File: src/rtl/mem_stage_lsu.sv
// RV32I memory-access stage: load/store unit between EX/MEM and MEM/WB.
// Drives a req/ready + rvalid data-memory port and stalls upstream until done.
module mem_stage_lsu #(
  parameter int ADDR_W = 32
) (
  input  logic              clk,
  input  logic              rst_n,
  input  logic              flush,
  input  logic [31:0]       pc_in,
  input  logic [31:0]       alu_result_in,
  input  logic [31:0]       rs2_data_in,
  input  logic [4:0]        rd_addr_in,
  input  logic              reg_write_in,
  input  logic              mem_read_in,
  input  logic              mem_write_in,
  input  logic [1:0]        wb_sel_in,
  input  logic [2:0]        funct3_in,
  output logic              stall_out,
  output logic              dmem_req,
  output logic              dmem_we,
  output logic [ADDR_W-1:0] dmem_addr,
  output logic [31:0]       dmem_wdata,
  output logic [3:0]        dmem_be,
  input  logic              dmem_ready,
  input  logic              dmem_rvalid,
  input  logic [31:0]       dmem_rdata,
  output logic [31:0]       pc_out,
  output logic [31:0]       alu_result_out,
  output logic [31:0]       load_data_out,
  output logic [4:0]        rd_addr_out,
  output logic              reg_write_out,
  output logic [1:0]        wb_sel_out,
  output logic              valid_out,
  output logic              misalign_exc
);

  typedef enum logic [1:0] {IDLE, REQ, RESP, DONE} state_t;

  state_t state_q, state_d;

  logic              mem_op;
  logic              legal;
  logic              aligned;
  logic              start;
  logic              bad;
  logic [1:0]        off;
  logic [3:0]        be_d;
  logic [31:0]       wdata_d;
  logic [7:0]        lbyte;
  logic [15:0]       lhalf;
  logic [31:0]       ldata_d;

  logic [ADDR_W-1:0] addr_q;
  logic [3:0]        be_q;
  logic [31:0]       wdata_q;
  logic              we_q;
  logic [2:0]        f3_q;
  logic [1:0]        off_q;
  logic              flush_pend_q;
  logic [31:0]       ldata_q;
  logic              keep;

  assign mem_op = mem_read_in | mem_write_in;
  assign off    = alu_result_in[1:0];

  // Read wins when both read and write are flagged.
  always_comb begin
    legal = 1'b0;
    if (mem_read_in)
      legal = (funct3_in != 3'b011) &&
              (funct3_in != 3'b110) &&
              (funct3_in != 3'b111);
    else
      legal = !funct3_in[2] && (funct3_in[1:0] != 2'b11);
  end

  always_comb begin
    aligned = 1'b1;
    unique case (1'b1)
      funct3_in[1:0] == 2'b01: aligned = !off[0];
      funct3_in[1:0] == 2'b10: aligned = (off == 2'b00);
      default:                 aligned = 1'b1;
    endcase
  end

  assign start = (state_q == IDLE) && mem_op && !flush && legal && aligned;
  assign bad   = (state_q == IDLE) && mem_op && !flush && !(legal && aligned);

  always_comb begin
    be_d    = 4'b1111;
    wdata_d = rs2_data_in;
    unique case (1'b1)
      funct3_in[1:0] == 2'b00: begin
        be_d    = 4'b0001 << off;
        wdata_d = {4{rs2_data_in[7:0]}};
      end
      funct3_in[1:0] == 2'b01: begin
        be_d    = 4'b0011 << off;
        wdata_d = {2{rs2_data_in[15:0]}};
      end
      default: begin
        be_d    = 4'b1111;
        wdata_d = rs2_data_in;
      end
    endcase
  end

  always_comb begin
    lbyte = dmem_rdata[7:0];
    unique case (off_q)
      2'd0:    lbyte = dmem_rdata[7:0];
      2'd1:    lbyte = dmem_rdata[15:8];
      2'd2:    lbyte = dmem_rdata[23:16];
      default: lbyte = dmem_rdata[31:24];
    endcase
  end

  assign lhalf = off_q[1] ? dmem_rdata[31:16] : dmem_rdata[15:0];

  always_comb begin
    ldata_d = dmem_rdata;
    unique case (f3_q)
      3'b000:  ldata_d = {{24{lbyte[7]}}, lbyte};
      3'b001:  ldata_d = {{16{lhalf[15]}}, lhalf};
      3'b100:  ldata_d = {24'b0, lbyte};
      3'b101:  ldata_d = {16'b0, lhalf};
      default: ldata_d = dmem_rdata;
    endcase
  end

  always_ff @(posedge clk or negedge rst_n) begin
    if (!rst_n) state_q <= IDLE;
    else        state_q <= state_d;
  end

  always_comb begin
    state_d = state_q;
    case (state_q)
      IDLE:    if (start) state_d = REQ;
      REQ:     if (dmem_ready) state_d = we_q ? DONE : RESP;
      RESP:    if (dmem_rvalid) state_d = DONE;
      DONE:    state_d = IDLE;
      default: state_d = IDLE;
    endcase
  end

  always_comb begin
    dmem_req  = (state_q == REQ);
    stall_out = start || (state_q == REQ) || (state_q == RESP);
  end

  assign dmem_we    = we_q;
  assign dmem_addr  = addr_q;
  assign dmem_wdata = wdata_q;
  assign dmem_be    = be_q;

  always_ff @(posedge clk or negedge rst_n) begin
    if (!rst_n) begin
      addr_q       <= '0;
      be_q         <= '0;
      wdata_q      <= '0;
      we_q         <= 1'b0;
      f3_q         <= '0;
      off_q        <= '0;
      ldata_q      <= '0;
      flush_pend_q <= 1'b0;
    end else begin
      if (start) begin
        addr_q  <= {alu_result_in[ADDR_W-1:2], 2'b00};
        be_q    <= be_d;
        wdata_q <= wdata_d;
        we_q    <= !mem_read_in;
        f3_q    <= funct3_in;
        off_q   <= off;
        ldata_q <= '0;
      end
      if (state_q == RESP && dmem_rvalid)
        ldata_q <= ldata_d;
      // A flush mid-access lets the access finish but retires it as a bubble.
      if ((state_q == REQ || state_q == RESP) && flush)
        flush_pend_q <= 1'b1;
      else if (state_q == IDLE || state_q == DONE)
        flush_pend_q <= 1'b0;
    end
  end

  assign keep = !(flush || flush_pend_q);

  always_ff @(posedge clk or negedge rst_n) begin
    if (!rst_n) begin
      pc_out         <= '0;
      alu_result_out <= '0;
      load_data_out  <= '0;
      rd_addr_out    <= '0;
      reg_write_out  <= 1'b0;
      wb_sel_out     <= '0;
      valid_out      <= 1'b0;
      misalign_exc   <= 1'b0;
    end else begin
      case (state_q)
        IDLE: begin
          pc_out         <= pc_in;
          alu_result_out <= alu_result_in;
          load_data_out  <= '0;
          rd_addr_out    <= rd_addr_in;
          wb_sel_out     <= wb_sel_in;
          valid_out      <= !flush && !start;
          reg_write_out  <= reg_write_in && !flush && !start && !bad;
          misalign_exc   <= bad;
        end
        DONE: begin
          pc_out         <= pc_in;
          alu_result_out <= alu_result_in;
          load_data_out  <= ldata_q;
          rd_addr_out    <= rd_addr_in;
          wb_sel_out     <= wb_sel_in;
          valid_out      <= keep;
          reg_write_out  <= reg_write_in && keep;
          misalign_exc   <= 1'b0;
        end
        default: begin
          valid_out     <= 1'b0;
          reg_write_out <= 1'b0;
          misalign_exc  <= 1'b0;
        end
      endcase
    end
  end

endmodule

File: config.mk
export PLATFORM = ihp-sg13g2
export DESIGN_NAME = mem_stage_lsu
export DESIGN_NICKNAME = d
export VERILOG_FILES = /design/src/rtl/mem_stage_lsu.sv
export SDC_FILE = /design/constraint.sdc
export NUM_CORES = 1
export LEC_CHECK = 0
export ABC_AREA = 1
export BUFFER_PORTS_ARGS = -buffer_cell sg13g2_buf_2
export CORE_ASPECT_RATIO = 1.1
export CORE_MARGIN = 20
export CORE_UTILIZATION = 40
export CTS_CLUSTER_SIZE = 8
export DETAILED_ROUTE_END_ITERATION = 10
export GPL_TIMING_DRIVEN = 1
export PLACE_DENSITY_LB_ADDON = 0.25
export SYNTH_ARGS = -nofsm -noshare
export SYNTH_HDL_FRONTEND = slang
export SYNTH_SLANG_ARGS = --single-unit
File: constraint.sdc
create_clock -name clk -period 1 [get_ports clk]
set_input_delay 0.15 -clock clk [delete_from_list [all_inputs] [get_ports clk]]
set_output_delay 0.15 -clock clk [all_outputs]
set_load 0.02 [all_outputs]
==> results of run 1 <==
[power groups by stage]
| stage | logic (W) | registers (W) | clock network [W] |
|---|---|---|---|
| 5_1_grt | 0.0141 | 0.0184 | 0.00722 |
| 6_report | 0.0130 | 0.0181 | 0.00687 |
| 2_1_floorplan | 0.00492 | 0.0195 | 0 |
| 4_1_cts | 0.0126 | 0.0181 | 0.00695 |
| 3_5_place_dp | 0.0121 | 0.0181 | 0 |
| 3_3_place_gp | 0.0119 | 0.0181 | 0 |
[stage by stage]
stage                     hold slack (ns)  power (W)  utilization  TNS, ns  worst slack [ns]
final                              0.0170     0.0380        0.582   -34.00            -0.255
after global routing              0.00679     0.0398        0.582   -58.11            -0.378
after CTS                       0.0000464     0.0377        0.570   -36.70            -0.339
after detailed placement            0.280     0.0303        0.523   -42.62            -0.591
after global placement              0.275     0.0300        0.522   -28.65            -0.246
after floorplan                     0.229     0.0245            -   -0.469           -0.0257
[worst min-delay path, delay by kind of cell]
family / cells / cell delay [ns]
AO/OA/AOI/OAI: 1 / 0.03
buffers and inverters: 2 / 0.09
[Yosys cell counts, types with 2 or more instances]
cell	count
nand2_1	251
nor2_1	20
nor3_1	4
buf_8	12
mux2_1	47
a21oi_1	17
dfrbpq_1	213
a221oi_1	7
nand2b_1	10
a21o_1	2
nand3_1	57
o21ai_1	157
nand2_2	10
buf_2	24
buf_1	16
inv_1	100
a22oi_1	11
buf_4	10
inv_2	2
nor2b_1	6
[per-layer routing]
metal,vias to the layer above,GRT usage
Metal1,4430,-
Metal2,3707,0.207
Metal4,0,0
Metal5,-,0
Metal3,113,0.153
[repair_timing]
item                       in CTS  in global routing
resized for setup              62                 47
pin swaps                       8                 16
gates cloned                    0                  0
setup endpoints to repair     211                211
setup buffers                   8                 12
[final timing paths]
check	to	slack (ns)	depth (start not counted)
min in group asynchronous	dmem_addr[9]	0.19	2
worst max-delay path	pc_out[12]	-0.26	12
worst max register to register	pc_out[12]	-0.26	12
worst min-delay path	reg_write_out	0.02	3
worst min register to register	load_data_out[10]	0.29	2
max in group asynchronous	pc_out[19]	0.52	3
[state kept, by name, indices dropped and copies added, names as in the netlist, 2 cells and up]
name / cells
f3_q: 3
dmem_addr: 30
dmem_be: 4
ldata_q: 32
off_q: 2
rd_addr_out: 5
pc_out: 32
load_data_out: 32
wb_sel_out: 2
alu_result_out: 32
state_q: 2
dmem_wdata: 32
[area by class of cell]
cell class,count,area share
multi-input cells,602,0.228
tie cells,2,0.000596
repair buffers,562,0.262
inverters,102,0.0232
flip-flops and latches,213,0.428
clock buffers,34,0.0579
[kinds of logic (layout without fill, tap and decap cells)]
logic type | Yosys count | after routing | share of synthesized area
other | 1 | 2 | 0.000421
XOR/XNOR | 1 | 1 | 0.000842
AO/OA/AOI/OAI | 194 | 194 | 0.106
AND/OR/NAND/NOR | 360 | 360 | 0.162
flip-flops | 213 | 213 | 0.605
buffers and inverters | 164 | 698 | 0.0766
multiplexers | 47 | 47 | 0.0494
==> flow_summary.yaml, run 1 <==
synthesis:
  synth.area.top_cells: "dfrbpq_1 (60%), nand2_1 (11%), o21ai_1 (8.3%), mux2_1 (4.9%), inv_1 (3.2%)"
  yosysTopAreaCell: "dfrbpq_1"
  syn_inst: 980
  synth-seq-cells: 213
  ys_warn_count: 1
  ys_types: 24
  avgSynthCellArea_um2: 17.6
  synth_area_mm2: 0.0172
  yosysSeqAreaShare: 0.605
  synth_flop_cell: "dfrbpq_1"
  yosysTopAreaCellShare: 0.605
routing:
  metal4_length_um: 658
  initialDrtViolationCount: 231
  antenna_left: 0
  drc: 0
  post_drt_wl_per_cell_um: 28.0
  drt_pass1_iterations: 5
  routed_wl_um: 42400
  vias_per_cell: 5.45
  metal2Wirelength_um: 21600
  vias: 8250
  wl_metal3_um: 20200
  highest_layer: "Metal4"
floorplan:
  start_util: 0.412
  die-area_mm2: 0.0614
  rows: 56
  die_w_um: 238
  die_h_um: 258
  well_tap_count: 0
  coreArea_mm2: 0.0419
  io_pins: 323
timing:
  setup_viol: 210
  fmax_mhz: 797
  rsz0062_at_grt: "yes"
  drv_fanout: 0
  worst_slew_pin_slew_ns: 0.223
  clock-skew-final_ns: 0.0189
  fin_ws_ns: -0.255
  finalHoldViolCount: 0
  drv_slew: 0
  period_needed_ns: 1.26
  period_share: 1.26
  slew_headroom: 0.911
worst_setup_path:
  crit_path_cell_trace: "inv_4, nand2_2, buf_1, buf_1, inv_2, nor2_2, buf_1, buf_8, buf_16, buf_4, buf_1, mux2_1"
  cp_max_fo: 8
  critPathBufInv: 9
  path_delay_family: "buffers and inverters"
  worstPathArrival_ns: 1.43
  cp.required_ns: 1.18
  cpMostUsedCell: "buf_1"
  critPathMaxStageDelay_ns: 0.20
  crit_path_start: "state_q[1]"
  regToRegStartpoint: "state_q[1]"
  critPathKind: "reg -> reg"
  endpoint_kind: "flop"
  slowest_stage: "dfrbpq_2"
  cp-start-kind: "flop"
cells_and_area:
  register_area_mm2: 0.0104
  layout-drive-gt1-share: 0.336
  multi_input_area_mm2: 0.00555
  final_net_count: 1661
  fin_cells: 1515
  layout_common_cells: "buf_2 (356), nand2_1 (237), dfrbpq_1 (212), o21ai_1 (157), buf_1 (120)"
  final_common_cell: "buf_2"
  fillCellCount: 2169
  diodes: 0
  design_area_mm2: 0.0244
  syn2layout_area_growth_pct: 41.2
power_and_ir_drop:
  max-vdd-ir-drop_mv: 33.5
  power_density_mw_per_mm2: 1560
  p_int_w: 0.0275
  combPwrFrac: 0.343
  clkPwrFrac: 0.181
  switching_share: 0.276
  power_leakage_nw: 1300
  p_sw_w: 0.0105
  seqPwrFrac: 0.476
clock_tree:
  htreeDepth: 2
  clk_latency_ns: 0.31
  cts_tree: "done"
  clk_pin_slew_ns: 0.03
  cts_sinks: 213
  cts_root_buffer: "buf_8"
  cts_hold_buf: 0
  clockBufferDepth: 3
  cts_buffers: 32
worst_hold_path:
  hp-class: "in -> reg"
  min_from: "reg_write_in"
flow_run:
  drv_cap: 0
placement:
  dp.cells: 1463
  place_congestion: 0.608
  dp_hpwl_um: 34800
  dpl-instance-area_mm2: 0.0219
  portBuffers: 320
grt:
  grtUsageTotal: 0.0887
  grt_pass1_wl_um: 63100
  antenna_found_initial: 0
  grt_max_degree: 9
  overflow: 0
  grt_pass1_vias: 8840
outcome:
  status: "finished with violations"
  failed_checks: "setup timing"
Note: power is estimated with default switching activity, not from simulation.
==> run 2: changes to the inputs <==
--- a/config.mk
+++ b/config.mk
@@ -7,6 +7,7 @@
 export LEC_CHECK = 0
 export ABC_AREA = 1
 export BUFFER_PORTS_ARGS = -buffer_cell sg13g2_buf_2
+export CAP_MARGIN = 20
 export CORE_ASPECT_RATIO = 1.1
 export CORE_MARGIN = 20
 export CORE_UTILIZATION = 40
@@ -17,3 +18,4 @@
 export SYNTH_ARGS = -nofsm -noshare
 export SYNTH_HDL_FRONTEND = slang
 export SYNTH_SLANG_ARGS = --single-unit
+export TNS_END_PERCENT = 10
==> flow_summary.yaml, run 2 (synthesized netlist as in run 1, its figures left out) <==
outcome:
  status: "finished with violations"
  failed_checks: "setup timing"
worst_setup_path:
  slowest_stage: "dfrbpq_2"
  regToRegStartpoint: "state_q[0]"
  cp.required_ns: 0.85
  endpoint: "stall_out"
  rr_endpoint: "dmem_addr[5]"
  endpoint_kind: "output port"
  crit_path_start: "state_q[0]"
  critPathKind: "reg -> out"
  worstPathArrival_ns: 1.21
  ff2ff_setup_slack_ns: -0.34
  crit_path_cell_trace: "inv_4, nand2_2, nor3_2, nand3_1, buf_2, buf_8, buf_16, nand2_2, buf_8"
  cp_max_fo: 2
  critPathMaxStageDelay_ns: 0.19
  r2r_cells: 12
  cp-start-kind: "flop"
clock_tree:
  clk_latency_ns: 0.30
  cts_buffers: 32
  cts_tree: "done"
  htreeDepth: 2
  cts_sinks: 213
  clk_pin_slew_ns: 0.03
  cts_root_buffer: "buf_8"
  clockBufferDepth: 3
floorplan:
  die-area_mm2: 0.0614
  die_h_um: 258
  well_tap_count: 0
  coreArea_mm2: 0.0419
  rows: 56
  io_pins: 323
  start_util: 0.412
  die_w_um: 238
timing:
  period_share: 1.36
  fmax_mhz: 737
  rsz0062_at_grt: "yes"
  worst_slew_pin_slew_ns: 0.223
  setup_tns_ns: -19.45
  drv_fanout: 0
  slew_headroom: 0.911
  period_needed_ns: 1.36
  fin_ws_ns: -0.357
  setup_viol: 191
  finalHoldViolCount: 0
  clock-skew-final_ns: 0.0142
  drv_slew: 0
grt:
  antenna_found_initial: 0
  overflow: 0
  grt_pass1_wl_um: 61300
  grtUsageTotal: 0.0872
  grt_max_degree: 9
  grt_pass1_vias: 8668
power_and_ir_drop:
  max-vdd-ir-drop_mv: 45.7
  power_density_mw_per_mm2: 1570
  power_leakage_nw: 1340
routing:
  drc: 0
  vias: 8044
  drt_pass1_iterations: 4
  routed_wl_um: 41600
  post_drt_wl_per_cell_um: 27.9
  antenna_left: 0
  initialDrtViolationCount: 288
  vias_per_cell: 5.40
cells_and_area:
  layout-drive-gt1-share: 0.319
  design_area_mm2: 0.0234
  final_net_count: 1635
  final_common_cell: "buf_2"
  diodes: 0
  syn2layout_area_growth_pct: 35.9
  fillCellCount: 2263
  layout_common_cells: "buf_2 (352), nand2_1 (249), dfrbpq_1 (210), o21ai_1 (157), buf_1 (116)"
  fin_cells: 1489
worst_hold_path:
  hp-class: "in -> reg"
placement:
  portBuffers: 320
  dp_hpwl_um: 34500
  dp.cells: 1444
  dpl-instance-area_mm2: 0.0217
  dp_slack_ns: -0.613
  place_congestion: 0.616
flow_run:
  drv_cap: 0
run 2: how the worst min path moves through the flow:
stage                            startpoint                 end  cells after the start
after global placement        dmem_wdata[0]       dmem_wdata[0]                      2
after floorplan                reg_write_in       reg_write_out                      2
final                           mem_read_in             dmem_we                      2
after global routing              pc_in[17]          pc_out[17]                      2
after CTS                 alu_result_in[14]  alu_result_out[14]                      3
after detailed placement  load_data_out[13]   load_data_out[13]                      2
run 2: area by class of cell:
cell class                      instances  area, um^2  area share
Clock buffer                           34        1410      0.0602
Inverter                              102         566      0.0241
Multi-Input combinational cell        602        5500       0.235
Sequential cell                       213       10400       0.445
Tie cell                                2        14.5    0.000619
Timing Repair Buffer                  536        5500       0.235
run 2: what timing repair did:
action	CTS	global route
pin swaps	4	7
hold buffers	1	0
hold endpoints to repair	1	0
setup buffers	18	2
resized for setup	28	15
setup endpoints to repair	213	213
run 2: through the flow:
step | power, W | utilization | hold WS, ns
2_1_floorplan | 0.0245 | - | 0.229
3_3_place_gp | 0.0297 | 0.518 | 0.278
3_5_place_dp | 0.0299 | 0.518 | 0.280
4_1_cts | 0.0371 | 0.560 | 0.0143
5_1_grt | 0.0386 | 0.560 | 0.00969
6_report | 0.0368 | 0.560 | 0.0470
run 2: critical path: cells and delay by family (launching register included):
family / cells / cell delay, ns
DFF: 1 / 0.19
buffers and inverters: 5 / 0.38
and+or+nand+nor: 4 / 0.33
run 2: power by group:
group          switching [W]  total (W)  internal, W
Combinational        0.00654     0.0119      0.00534
Sequential           0.00126     0.0180       0.0168
Clock                0.00240    0.00688      0.00448
run 2: layer usage:
metal	routed length (um)	vias up	global-route usage
Metal5	0	-	0
Metal4	339	0	0
Metal3	19800	54	0.150
Metal2	21400	3603	0.205
Metal1	-	4387	-
==> run 3: changes to the inputs <==
--- a/config.mk
+++ b/config.mk
@@ -15,6 +15,7 @@
 export DETAILED_ROUTE_END_ITERATION = 10
 export GPL_TIMING_DRIVEN = 1
 export PLACE_DENSITY_LB_ADDON = 0.25
+export REMOVE_ABC_BUFFERS = 1
 export SYNTH_ARGS = -nofsm -noshare
 export SYNTH_HDL_FRONTEND = slang
 export SYNTH_SLANG_ARGS = --single-unit
==> flow_summary.yaml, run 3 (synthesized netlist as in run 1, its figures left out) <==
placement:
  portBuffers: 320
  dp_hpwl_um: 34400
  place_congestion: 0.606
  dp.cells: 1435
cells_and_area:
  layout-drive-gt1-share: 0.343
  layout_common_cells: "buf_2 (356), nand2_1 (236), dfrbpq_1 (211), o21ai_1 (157), inv_1 (98)"
  final_net_count: 1631
  final_common_cell: "buf_2"
  syn2layout_area_growth_pct: 39.3
  diodes: 0
  fin_cells: 1485
worst_setup_path:
  worstPathArrival_ns: 1.12
  cp.depth: 8
  critPathKind: "reg -> out"
  regToRegStartpoint: "state_q[0]"
  slowest_stage: "dfrbpq_2"
  critPathBufInv: 4
  crit_path_cell_trace: "inv_2, nand2_2, nor3_2, nand3_1, buf_8, buf_8, nand2_2, buf_8"
  path_delay_family: "simple AND/OR/NAND/NOR gates"
  rr_endpoint: "dmem_addr[27]"
  r2r_cells: 11
  endpoint: "stall_out"
  ff2ff_setup_slack_ns: -0.26
  cp_max_fo: 2
  endpoint_kind: "output port"
  cp.required_ns: 0.85
  cp-start-kind: "flop"
  cpMostUsedCell: "buf_8"
  crit_path_start: "state_q[0]"
  critPathMaxStageDelay_ns: 0.18
routing:
  wl_metal3_um: 19900
  vias_per_cell: 5.50
  metal2Wirelength_um: 21500
  routed_wl_um: 42200
  metal4_length_um: 791
  drc: 0
  initialDrtViolationCount: 308
  antenna_left: 0
  post_drt_wl_per_cell_um: 28.4
  drt_pass1_iterations: 4
  vias: 8173
clock_tree:
  cts_sinks: 213
  clk_latency_ns: 0.30
  cts_buffers: 32
  cts_tree: "done"
  htreeDepth: 2
  cts_root_buffer: "buf_8"
  cts_hold_buf: 0
  clockBufferDepth: 3
  clk_pin_slew_ns: 0.03
floorplan:
  coreArea_mm2: 0.0419
  die_w_um: 238
  rows: 56
  die-area_mm2: 0.0614
  start_util: 0.412
  die_h_um: 258
  io_pins: 323
  well_tap_count: 0
timing:
  rsz0062_at_grt: "yes"
  finalHoldViolCount: 0
  period_needed_ns: 1.27
  drv_slew: 0
  fmax_mhz: 784
  clock-skew-final_ns: 0.00950
  drv_fanout: 0
  setup_viol: 175
  slew_headroom: 0.906
  period_share: 1.27
  fin_ws_ns: -0.275
  worst_slew_pin_slew_ns: 0.235
power_and_ir_drop:
  power_leakage_nw: 1320
  power_density_mw_per_mm2: 1580
  max-vdd-ir-drop_mv: 28.2
  p_total_w: 0.0380
outcome:
  failed_checks: "setup timing"
  status: "finished with violations"
grt:
  grt_pass1_wl_um: 61900
  grtUsageTotal: 0.0874
  antenna_found_initial: 0
  grt_pass1_vias: 8670
  overflow: 0
  grt_max_degree: 9
worst_hold_path:
  hp-class: "in -> reg"
flow_run:
  drv_cap: 0
==> run 3: changes by cell type in the layout (fill, tap and decap cells not counted), sizes merged <==
cell | before | now
buf | 569 | 566
dlygate4sd3 | 1 | 0
==> run 3: metrics by stage <==
step / instance area [um^2] / utilization / setup TNS (ns) / worst slack (ns) / hold WS, ns
finish: 24000 / 0.574 / -21.23 / -0.275 / 0.0238
global route: 24000 / 0.574 / -35.01 / -0.338 / 0.00640
CTS: 23600 / 0.564 / -25.15 / -0.292 / 0.00498
detailed placement: 21600 / 0.517 / -22.11 / -0.318 / 0.279
global placement: 21600 / 0.516 / -14.13 / -0.160 / 0.276
floorplan: 16500 / - / -671.42 / -3.59 / 0.229
==> run 3: what timing repair did <==
| item | CTS | global route |
|---|---|---|
| pin swaps | 13 | 32 |
| setup buffers | 13 | 5 |
| setup endpoints to repair | 203 | 206 |
| resized for setup | 61 | 42 |
==> run 3: routing by layer <==
metal / up-vias / part of all wire / GRT usage
Metal5: - / 0 / 0
Metal4: 0 / 0.019 / 0.00209
Metal3: 98 / 0.47 / 0.150
Metal2: 3714 / 0.51 / 0.204
Metal1: 4361 / - / -
==> run 3: worst min-delay path by stage <==
stage	depth (start not counted)	start	slack, ns	to
floorplan	2	reg_write_in	0.23	reg_write_out
global placement	2	dmem_addr[13]	0.28	dmem_addr[13]
detailed placement	2	alu_result_out[21]	0.28	alu_result_out[21]
CTS	3	reg_write_in	0.005	reg_write_out
global route	3	reg_write_in	0.006	reg_write_out
finish	3	reg_write_in	0.02	reg_write_out
==> run 3: cell type report <==
type,instances,area (um^2)
Timing Repair Buffer,532,6040
Multi-Input combinational cell,602,5560
Clock buffer,34,1410
Fill cell,2230,17800
Sequential cell,213,10400
Tie cell,2,14.5
Inverter,102,562
==> run 3: worst reg2reg max path, stage by stage (launching register included) <==
cell	delay, ns
dfrbpq_2	0.18
inv_2	0.03
nand2_2	0.06
nor3_2	0.09
nand3_1	0.16
buf_8	0.12
buf_8	0.07
buf_16	0.08
buf_16	0.09
buf_16	0.08
buf_16	0.07
o21ai_1	0.08
==> run 3: report_power, final <==
| group | switching (W) | total, W | internal, W |
|---|---|---|---|
| sequential | 0.00124 | 0.0180 | 0.0168 |
| clock | 0.00241 | 0.00689 | 0.00448 |
| combinational | 0.00684 | 0.0131 | 0.00622 |
| total | 0.0105 | 0.0380 | 0.0275 |
